<file path="src/rtl/alu_seq_ctrl.sv">
// Purpose : multi-cycle command sequencer that owns a register file and drives an external ALU.
// Latency : accept edge T -> res_valid in cycle T+3 (legal opcode), T+1 (illegal opcode).
// Backpr. : cmd_ready only in IDLE; response held stable in RESP until res_ready.
//
// Ports
//   clk, rst                 clock and synchronous active-high reset
//   cmd_valid / cmd_ready    command handshake; cmd_op, cmd_dst, cmd_src_a, cmd_src_b,
//                            cmd_use_imm, cmd_imm latched on the accepting edge
//   alu_in_a, alu_in_b,      registered operands and opcode presented to the external ALU
//   alu_opcode
//   alu_out, alu_flags       ALU result and {overflow,negative,zero}, sampled in EXEC only
//   res_valid / res_ready    response handshake; res_data, res_flags, res_err
//   status_flags             flags of the last legal completed command (sticky)
module alu_seq_ctrl #(
    parameter int BW   = 16,
    parameter int NREG = 8,
    localparam int RW  = $clog2(NREG)
) (
    input  logic          clk,
    input  logic          rst,
    input  logic          cmd_valid,
    output logic          cmd_ready,
    input  logic [3:0]    cmd_op,
    input  logic [RW-1:0] cmd_dst,
    input  logic [RW-1:0] cmd_src_a,
    input  logic [RW-1:0] cmd_src_b,
    input  logic          cmd_use_imm,
    input  logic [BW-1:0] cmd_imm,
    output logic [BW-1:0] alu_in_a,
    output logic [BW-1:0] alu_in_b,
    output logic [3:0]    alu_opcode,
    input  logic [BW-1:0] alu_out,
    input  logic [2:0]    alu_flags,
    output logic          res_valid,
    input  logic          res_ready,
    output logic [BW-1:0] res_data,
    output logic [2:0]    res_flags,
    output logic          res_err,
    output logic [2:0]    status_flags
);

    localparam logic [1:0] S_IDLE = 2'd0;
    localparam logic [1:0] S_READ = 2'd1;
    localparam logic [1:0] S_EXEC = 2'd2;
    localparam logic [1:0] S_RESP = 2'd3;

    logic [1:0]    state;

    // Command fields captured at accept; the source is free to change its
    // inputs once the handshake has completed.
    logic [3:0]    op_q;
    logic [RW-1:0] dst_q;
    logic [RW-1:0] src_a_q;
    logic [RW-1:0] src_b_q;
    logic          use_imm_q;
    logic [BW-1:0] imm_q;

    logic [BW-1:0] rf [NREG];

    logic          cmd_fire;
    logic          res_fire;

    assign cmd_ready = (state == S_IDLE);
    assign res_valid = (state == S_RESP);
    assign cmd_fire  = cmd_valid && cmd_ready;
    assign res_fire  = res_valid && res_ready;

    // Control path and response registers.
    always_ff @(posedge clk) begin
        if (rst) begin
            state        <= S_IDLE;
            op_q         <= '0;
            dst_q        <= '0;
            src_a_q      <= '0;
            src_b_q      <= '0;
            use_imm_q    <= 1'b0;
            imm_q        <= '0;
            alu_in_a     <= '0;
            alu_in_b     <= '0;
            alu_opcode   <= '0;
            res_data     <= '0;
            res_flags    <= '0;
            res_err      <= 1'b0;
            status_flags <= '0;
        end else begin
            case (state)
                S_IDLE: begin
                    if (cmd_fire) begin
                        op_q      <= cmd_op;
                        dst_q     <= cmd_dst;
                        src_a_q   <= cmd_src_a;
                        src_b_q   <= cmd_src_b;
                        use_imm_q <= cmd_use_imm;
                        imm_q     <= cmd_imm;
                        // Opcodes 8-15 skip the ALU entirely and report an
                        // error with a zeroed payload.
                        if (cmd_op[3]) begin
                            res_err   <= 1'b1;
                            res_data  <= '0;
                            res_flags <= '0;
                            state     <= S_RESP;
                        end else begin
                            state     <= S_READ;
                        end
                    end
                end
                S_READ: begin
                    // Operands are read here, one cycle before write-back,
                    // so dst aliasing a source register is harmless.
                    alu_in_a   <= rf[src_a_q];
                    alu_in_b   <= use_imm_q ? imm_q : rf[src_b_q];
                    alu_opcode <= op_q;
                    state      <= S_EXEC;
                end
                S_EXEC: begin
                    // The ALU is combinational on the registered inputs, so
                    // its output has settled by the end of this cycle.
                    res_data     <= alu_out;
                    res_flags    <= alu_flags;
                    res_err      <= 1'b0;
                    status_flags <= alu_flags;
                    state        <= S_RESP;
                end
                S_RESP: begin
                    if (res_fire) begin
                        state <= S_IDLE;
                    end
                end
                default: state <= S_IDLE;
            endcase
        end
    end

    // Register file: single write port, active only in EXEC. Reset clears
    // every entry, and a reset during EXEC wins over the write-back.
    always_ff @(posedge clk) begin
        if (rst) begin
            for (int i = 0; i < NREG; i++) begin
                rf[i] <= '0;
            end
        end else if (state == S_EXEC) begin
            rf[dst_q] <= alu_out;
        end
    end

endmodule

</file>
<file path="config.mk">
export PLATFORM = ihp-sg13g2
export DESIGN_NAME = alu_seq_ctrl
export DESIGN_NICKNAME = d
export VERILOG_FILES = /design/src/rtl/alu_seq_ctrl.sv
export SDC_FILE = /design/constraint.sdc
export NUM_CORES = 1
export LEC_CHECK = 0
export BUFFER_PORTS_ARGS = -buffer_cell sg13g2_buf_1
export CORE_MARGIN = 25
export CORE_UTILIZATION = 30
export CTS_CLUSTER_SIZE = 8
export DETAILED_ROUTE_END_ITERATION = 12
export MAX_ROUTING_LAYER = Metal4
export PLACE_DENSITY = 0.48
export REMOVE_ABC_BUFFERS = 1
export SLEW_MARGIN = 20
export SYNTH_ARGS = -nofsm -noshare
export SYNTH_HDL_FRONTEND = slang
export SYNTH_SLANG_ARGS = --single-unit
</file>
<file path="constraint.sdc">
create_clock -name clk -period 1.4 [get_ports clk]
set_input_delay 0.14 -clock clk [delete_from_list [all_inputs] [get_ports clk]]
set_output_delay 0.14 -clock clk [all_outputs]
set_load 0.02 [all_outputs]
</file>
==> results of run 1 <==
-- Yosys cell counts, types with 18 or more instances --
master	n
o21ai_1	209
nor3_1	18
a21o_1	33
a21oi_1	88
buf_1	66
and2_1	21
nand2_1	242
mux2_1	64
buf_2	45
dfrbpq_1	222
nor2b_1	52
nand2b_1	116
-- flip-flops by register name (all words and copies together), names as in the netlist, 2 cells and up, named ones only --
register and count:
rf 128, alu_in_a 16, alu_in_b 16, imm_q 16
res_data 16, alu_opcode 4, op_q 4, dst_q 3
res_flags 3, src_a_q 3, src_b_q 3, status_flags 3
state 2
-- metal layers --
layer	routed length, microns	vias to the layer above
Metal2	27300	4378
Metal5	0	-
Metal3	23800	92
Metal4	629	0
Metal1	-	5213
-- cell type report --
class / instances / share of cell area (%)
multi-input combinational: 924 / 35.1
timing repair buffer: 330 / 12.1
tie: 222 / 6.11
clock buffer: 33 / 5.27
inverter: 3 / 0.0689
sequential: 222 / 41.3
clock inverter: 1 / 0.0275
-- metrics by stage --
stage / utilization (%) / hold slack [ps] / TNS (ps) / worst slack, ps
6_report: 37.4 / 24.2 / 0 / 127
5_1_grt: 37.4 / 3.90 / 0 / 4.24
4_1_cts: 37.4 / 3.95 / 0 / 65.4
3_5_place_dp: 34.9 / 285 / 0 / 6.25
3_3_place_gp: 34.8 / 282 / 0 / 31.3
2_1_floorplan: - / 193 / -37290 / -1010
-- kinds of logic (layout without fill, tap and decap cells) --
| group | Yosys count | count (layout) | share of synthesized area (%) |
|---|---|---|---|
| AND/OR/NAND/NOR | 497 | 497 | 19.3 |
| AO/OA/AOI/OAI | 347 | 347 | 15.8 |
| flip-flops | 222 | 222 | 51.0 |
| buffers and inverters | 131 | 367 | 5.57 |
| multiplexers | 80 | 80 | 8.30 |
| other | 1 | 222 | 0.0340 |
-- worst min-delay path, delay by kind of cell --
family,cells,cell delay [ps]
AND/OR/NAND/NOR,1,30
buffers and inverters,1,60
AO/OA/AOI/OAI,1,60
-- path summary, 6_finish.rpt --
| check | from | slack, ps | to |
|---|---|---|---|
| min reg2reg | alu_opcode[0] | 290 | alu_opcode[0] |
| max reg2reg | state[0] | 130 | alu_in_b[1] |
| min | cmd_src_a[1] | 20 | src_a_q[1] |
| max | state[0] | 130 | alu_in_b[1] |
-- timing repair --
| action | in CTS | in global routing |
|---|---|---|
| endpoints found under the setup margin | 0 | 3 |
| resized for setup | 0 | 2 |
| hold endpoints to repair | 29 | 0 |
| hold buffers | 26 | 0 |
-- where the power goes --
part | total, mW | switching (mW) | internal (mW)
Combinational | 1.37 | 0.823 | 0.546
Sequential | 8.98 | 0.100 | 8.88
Clock | 5.05 | 1.89 | 3.15
==> impl_metrics.tcl, run 1 <==
set metrics [dict create \
    drive_gt1_share_pct 7.49 \
    power_leakage_nw 2870 \
    r2r_cells 5 \
    fin_crit_sh_pct 90.9 \
    ios 114 \
    fin_area_sq_mm 0.0264 \
    cts.sinks 222 \
    via_count 9683 \
    die_h_microns 317 \
    antenna_found_initial 0 \
    synthTopCellsByArea "dfrbpq_1, o21ai_1, nand2_1" \
    syn_inst 1278 \
    hold_viol 0 \
    criticalPathCategory "reg2reg" \
    path_clk_slew_ps 30 \
    clock_latency_ps 310 \
    slowest_stage "nand3b_1" \
    grt_max_degree 9 \
    seq_area_sq_mm 0.0109 \
    grt_remaining_overflow 0 \
    cap_violations 0 \
    startpoint_type "register" \
    slew_violations 0 \
    yosysTopAreaCell "dfrbpq_1" \
    initial_utilization_pct 30.3 \
    core_sq_mm 0.0704 \
    fanout_violations 0 \
    max_stage_delay_ps 270 \
    grt_busiest_layer "Metal2" \
    ant_nets 0 \
    placed_area_sq_mm 0.0245 \
    cts-buffers-inserted 33 \
    p_total_mw 15.4 \
    path_max_fanout 6 \
    setup_viol 0 \
    antenna_cells 0 \
    root_buffer "buf_8" \
    min_path_cells 3 \
    finClkSkew_ps 6.13 \
    post-cts-setup-buffers 0 \
    dieArea_sq_mm 0.100 \
    use_metal3_pct 11.3 \
    area_growth_pct 23.6 \
    grt_first_pass_wirelength_microns 76000 \
    yosysSeqAreaShare_pct 51.0 \
    drcViolationCount 0 \
    avgSynthCellArea_sq_um 16.7 \
    ys.flop_type "dfrbpq_1" \
    multi_input_area_sq_mm 0.00926 \
    rsz0062_at_grt "false" \
    layout_common_cells "nand2_1, buf_1, tiehi" \
    instances_no_fill 1735 \
    htree_levels 2 \
    status "finished, final reports clean" \
    wl_microns 51700 \
    critPathBufInv 1 \
    drt_iter0_markers 356 \
    cp_num_cells 5 \
    crit_family "simple AND/OR/NAND/NOR gates" \
    required_ps 1590 \
    nNetsFinal 1789 \
    numPlacedInstances 1675 \
    yosysUniqueCellTypes 29 \
    hpwl_microns 40400 \
    power-per-cell-area_mw_per_mm2 584 \
    wl_per_cell_microns 29.8 \
    synthesis.area_sq_mm 0.0213 \
    tap_cells 0 \
    worstPathArrival_ps 1460 \
    hold_class "in2reg" \
    fill_cells 4488 \
    cts_tree "built" \
    grt_use_metal4_pct 0 \
    dr.pass1.iters 4 \
    synth_top_area_share_pct 51.0 \
    critPathCaptureType "register" \
    peakVddDrop_mv 16.3 \
    yosysWarnings 1 \
    row_count 70 \
    grtUsagemetal2_pct 16.0 \
    clk_path_buf_depth 3 \
    synth-seq-cells 222 \
    slew_headroom_pct 84.3 \
    gp_congestion 0.599 \
    first_global_vias 10100 \
    layout_commonest_cell "nand2_1" \
    portBuffers 113 \
    worst_pin_slew_ps 394 \
    die_width_microns 317 \
    post_drt_via_cell_ratio 5.58 \
    maxClockFrequency_mhz 786 \
    grtUsageTotal_pct 9.26 \
    period_needed_ps 1270 \
    path_cells "nor2b_1 -> nand3b_1 -> buf_1 -> a21oi_1 -> a21o_1" \
]
Note: power is estimated with default switching activity, not from simulation.
==> run 2, diff against run 1 <==
==> constraint.sdc (replaced) <==
create_clock -name clk -period 1.6 [get_ports clk]
set_input_delay 0.16 -clock clk [delete_from_list [all_inputs] [get_ports clk]]
set_output_delay 0.16 -clock clk [all_outputs]
set_load 0.02 [all_outputs]
==> impl_metrics.tcl, run 2 (synthesized netlist as in run 1, its figures left out) <==
set metrics [dict create \
    status "finished, final reports clean" \
    criticalPathCategory "reg2reg" \
    power-per-cell-area_mw_per_mm2 521 \
    hold_viol 0 \
    rsz0062_at_grt "false" \
    clk_path_buf_depth 3 \
    setup_tns_ps 0 \
    largest_reg_flops 128 \
    nNetsFinal 1769 \
    hold_class "in2reg" \
    path_max_fanout 8 \
    grt_first_pass_wirelength_microns 75800 \
    post-cts-setup-buffers 0 \
    wl_metal4_microns 634 \
    antenna_cells 0 \
    dieArea_sq_mm 0.100 \
    drcViolationCount 0 \
    fin_crit_sh_pct 87.2 \
    preCtsSetupSlack_ps 102 \
    slew_headroom_pct 86.3 \
    cts.sinks 222 \
    drt_iter0_markers 446 \
    dr.pass1.iters 4 \
    drive_gt1_share_pct 6.18 \
    root_buffer "buf_8" \
    intPower_mw 11.0 \
    area_growth_pct 20.6 \
    hpwl_microns 40600 \
    switching_power_mw 2.44 \
    via_count 9650 \
    worstPathArrival_ps 1570 \
    gp_congestion 0.591 \
    antenna_found_initial 0 \
    layout_commonest_cell "buf_1" \
    cap_violations 0 \
    placed_area_sq_mm 0.0242 \
    grt_remaining_overflow 0 \
    finClkSkew_ps 4.70 \
    first_global_vias 10100 \
    fanout_violations 0 \
    die_h_microns 317 \
    tap_cells 0 \
    finalCoreUtilization_pct 36.5 \
    p_clk_share_pct 32.8 \
    clock_latency_ps 310 \
    instances_no_fill 1715 \
    post_drt_via_cell_ratio 5.63 \
    die_width_microns 317 \
    power_frac_seq_pct 58.7 \
    setup_viol 0 \
    critPathCaptureType "register" \
    wl_metal3_microns 23500 \
    metal2Wirelength_microns 27200 \
    ios 114 \
    row_count 70 \
    period_needed_ps 1400 \
    grtUsageTotal_pct 9.20 \
    p_sw_share_pct 18.2 \
    maxClockFrequency_mhz 716 \
    cts_tree "built" \
    layout_common_cells "buf_1, nand2_1, dfrbpq_1, tiehi, o21ai_1" \
    ant_nets 0 \
    regMostFlops "rf" \
    grt_max_degree 9 \
    htree_levels 2 \
    cts-buffers-inserted 33 \
    fin_ws_ps 204 \
    peakVddDrop_mv 11.2 \
    slew_violations 0 \
    portBuffers 113 \
    whs_ps 29.6 \
    power_leakage_nw 2890 \
    initial_utilization_pct 30.3 \
    path_clk_slew_ps 30 \
    wl_microns 51400 \
    p_total_mw 13.4 \
    numPlacedInstances 1674 \
    wl_per_cell_microns 30.0 \
    fin_area_sq_mm 0.0257 \
    required_ps 1770 \
    core_sq_mm 0.0704 \
    worst_pin_slew_ps 342 \
    startpoint_type "register" \
    combPwrFrac_pct 8.5 \
]
run 2: cell types whose count changed in the layout (fill, tap and decap cells not counted):
cell / change
dfrbpq_2: -1
buf_8: -18
buf_2: -2
buf_1: +22
buf_4: -3
dfrbpq_1: +1
dlygate4sd3_1: -19
run 2: worst max-delay path, stage by stage, from the launching register on:
cell and delay, ps:
dfrbpq_1 240, or3_1 240, nor4_2 270, buf_1 210, buf_2 180, nand2_2 70
o21ai_1 50
run 2: final cells by class:
type                            instances  area [sq um]
Clock inverter                          1          7.26
Tie cell                              222          1610
Sequential cell                       222         10900
Fill cell                            4528         44700
Inverter                                3          18.1
Timing Repair Buffer                  310          2560
Clock buffer                           33          1390
Multi-Input combinational cell        924          9260
run 2: power groups by stage:
stage / combinational, mW / sequential [mW] / clock [mW]
2_1_floorplan: 0.570 / 8.01 / 0
3_3_place_gp: 1.14 / 7.93 / 0
3_5_place_dp: 1.14 / 7.94 / 0
4_1_cts: 1.15 / 7.87 / 4.48
5_1_grt: 1.28 / 7.88 / 4.68
6_report: 1.14 / 7.86 / 4.40
run 2: final timing paths:
kind                  from            end  slack (ps)  cells past startpoint
max               state[0]       rf[0][8]         200                      6
min           cmd_src_a[1]     src_a_q[1]          30                      3
max reg2reg       state[0]       rf[0][8]         200                      6
min reg2reg  alu_opcode[0]  alu_opcode[0]         300                      2
run 2: what timing repair did:
| action | in CTS | in global routing |
|---|---|---|
| resized for setup | 0 | 0 |
| hold buffers | 5 | 2 |
| endpoints found under the hold margin | 5 | 2 |
| setup endpoints to repair | 0 | 0 |
run 2: routing by layer:
layer / vias up / track usage (%) / part of all wire [%]
Metal4: 0 / 0.0513 / 1.2
Metal1: 5177 / - / -
Metal2: 4402 / 15.9 / 53
Metal3: 71 / 11.1 / 46
Metal5: - / - / 0
==> run 3, diff against run 2 <==
--- a/config.mk
+++ b/config.mk
@@ -7,11 +7,11 @@
 export LEC_CHECK = 0
 export BUFFER_PORTS_ARGS = -buffer_cell sg13g2_buf_1
 export CORE_MARGIN = 25
-export CORE_UTILIZATION = 30
+export CORE_UTILIZATION = 55
 export CTS_CLUSTER_SIZE = 8
 export DETAILED_ROUTE_END_ITERATION = 12
 export MAX_ROUTING_LAYER = Metal4
-export PLACE_DENSITY = 0.48
+export PLACE_DENSITY = 0.79
 export REMOVE_ABC_BUFFERS = 1
 export SLEW_MARGIN = 20
 export SYNTH_ARGS = -nofsm -noshare
==> constraint.sdc (replaced) <==
create_clock -name clk -period 1.6 [get_ports clk]
set_input_delay 0.32 -clock clk [delete_from_list [all_inputs] [get_ports clk]]
set_output_delay 0.32 -clock clk [all_outputs]
set_load 0.02 [all_outputs]
==> impl_metrics.tcl, run 3 (synthesized netlist as in run 1, its figures left out) <==
set metrics [dict create \
    first_global_vias 9854 \
    cts_tree "built" \
    root_buffer "buf_8" \
    setup_viol 0 \
    post_drt_via_cell_ratio 5.92 \
    drcViolationCount 0 \
    power_leakage_nw 913 \
    rsz0062_at_grt "false" \
    dr.pass1.iters 5 \
    path_clk_slew_ps 30 \
    startpoint_type "register" \
    slew_violations 0 \
    peakVddDrop_mv 16.5 \
    layout_commonest_cell "buf_1" \
    cts-buffers-inserted 33 \
    path_cells "buf_1 -> nand2b_1 -> nor2_1 -> buf_1 -> buf_2 -> nand2_1 -> a21oi_1" \
    antenna_cells 0 \
    p_total_mw 13.3 \
    cap_violations 0 \
    fin_ws_ps 162 \
    maxClockFrequency_mhz 695 \
    core_sq_mm 0.0378 \
    required_ps 1780 \
    drive_gt1_share_pct 5.77 \
    seq_area_sq_mm 0.0109 \
    ios 114 \
    grt_first_pass_wirelength_microns 70500 \
    slew_headroom_pct 83.4 \
    fill_cells 1799 \
    fin_crit_sh_pct 89.9 \
    hold_buffers 0 \
    hpwl_microns 35900 \
    cts_resized 0 \
    wl_per_cell_microns 27.3 \
    period_needed_ps 1440 \
    metal2Wirelength_microns 24500 \
    finClkSkew_ps 10.7 \
    regMostFlops "rf" \
    die_h_microns 247 \
    criticalPathCategory "reg2reg" \
    multi_input_area_sq_mm 0.00926 \
    portBuffers 113 \
    drt_iter0_markers 649 \
    clock_latency_ps 310 \
    nNetsFinal 1753 \
    power-per-cell-area_mw_per_mm2 521 \
    clk_path_buf_depth 3 \
    hold_class "in2reg" \
    row_count 51 \
    fanout_violations 0 \
    crit_top_cell "buf_1" \
    wl_microns 46400 \
    worst_pin_slew_ps 416 \
    htree_levels 2 \
    cts.sinks 222 \
    max_stage_delay_ps 280 \
    largest_reg_flops 128 \
    highest-signal-layer "Metal4" \
    worstPathArrival_ps 1620 \
    antenna_found_initial 0 \
    preCtsSetupSlack_ps 97.7 \
    grtUsageTotal_pct 13.6 \
    post-cts-setup-buffers 0 \
    path_max_fanout 8 \
    slowest_stage "buf_1" \
    tap_cells 0 \
    hold_viol 0 \
    grt_remaining_overflow 0 \
    via_count 10100 \
    die_width_microns 247 \
    layout_common_cells "buf_1, nand2_1, dfrbpq_1, tiehi, o21ai_1" \
    wl_metal3_microns 19900 \
    status "finished, final reports clean" \
    wl_metal4_microns 2080 \
    dieArea_sq_mm 0.0610 \
    initial_utilization_pct 56.3 \
    gp_congestion 0.631 \
    critPathCaptureType "register" \
    ant_nets 0 \
    grt_max_degree 9 \
    area_growth_pct 19.8 \
]
## run 3: cell types whose count changed in the layout (fill, tap and decap cells not counted), sizes merged
cell | before | now
dlygate4sd3 | 7 | 0
buf | 336 | 327
## run 3: path summary, 6_finish.rpt
check	depth (start not counted)	end	from	slack, ps
setup / recovery	7	imm_q[4]	state[0]	160
hold / removal	3	use_imm_q	cmd_use_imm	190
setup reg to reg	7	imm_q[4]	state[0]	160
hold reg to reg	2	alu_opcode[2]	alu_opcode[2]	290
## run 3: area by class of cell
class                   instances  area share [%]
inverters                       3          0.0710
tie cells                     222            6.31
flip-flops and latches        222            42.6
clock inverters                 1          0.0284
repair buffers                294            9.37
clock buffers                  33            5.43
multi-input cells             924            36.2
## run 3: worst max-delay path, delay by kind of cell (launching register included)
| family | cells | cell delay [ps] |
|---|---|---|
| flip-flops | 1 | 220 |
| AND/OR/NAND/NOR | 3 | 420 |
| AO/OA/AOI/OAI | 1 | 70 |
| buffers and inverters | 3 | 610 |
## run 3: stage by stage
step / util (%) / std cells / TNS (ps) / instance area [sq um] / hold slack (ps)
final: 67.5 / 1699 / 0 / 25600 / 186
after global routing: 67.5 / 1699 / 0 / 25600 / 155
after CTS: 67.5 / 1699 / 0 / 25600 / 167
after detailed placement: 63.8 / 1665 / 0 / 24200 / 287
after global placement: 63.8 / 1665 / 0 / 24200 / 278
after floorplan: - / 1371 / -25290 / 21800 / 266
## run 3: per-layer routing
layer   vias up  GRT usage (%)
Metal1     5132              -
Metal2     4579           25.1
Metal3      351           14.9
Metal4        0          0.331
Metal5        -              -
## run 3: where the power goes
| group | switching, mW | total [mW] | internal [mW] |
|---|---|---|---|
| clock network | 1.58 | 4.34 | 2.76 |
| registers | 0.0862 | 7.86 | 7.77 |
| logic | 0.703 | 1.12 | 0.415 |
| total | 2.37 | 13.3 | 10.9 |
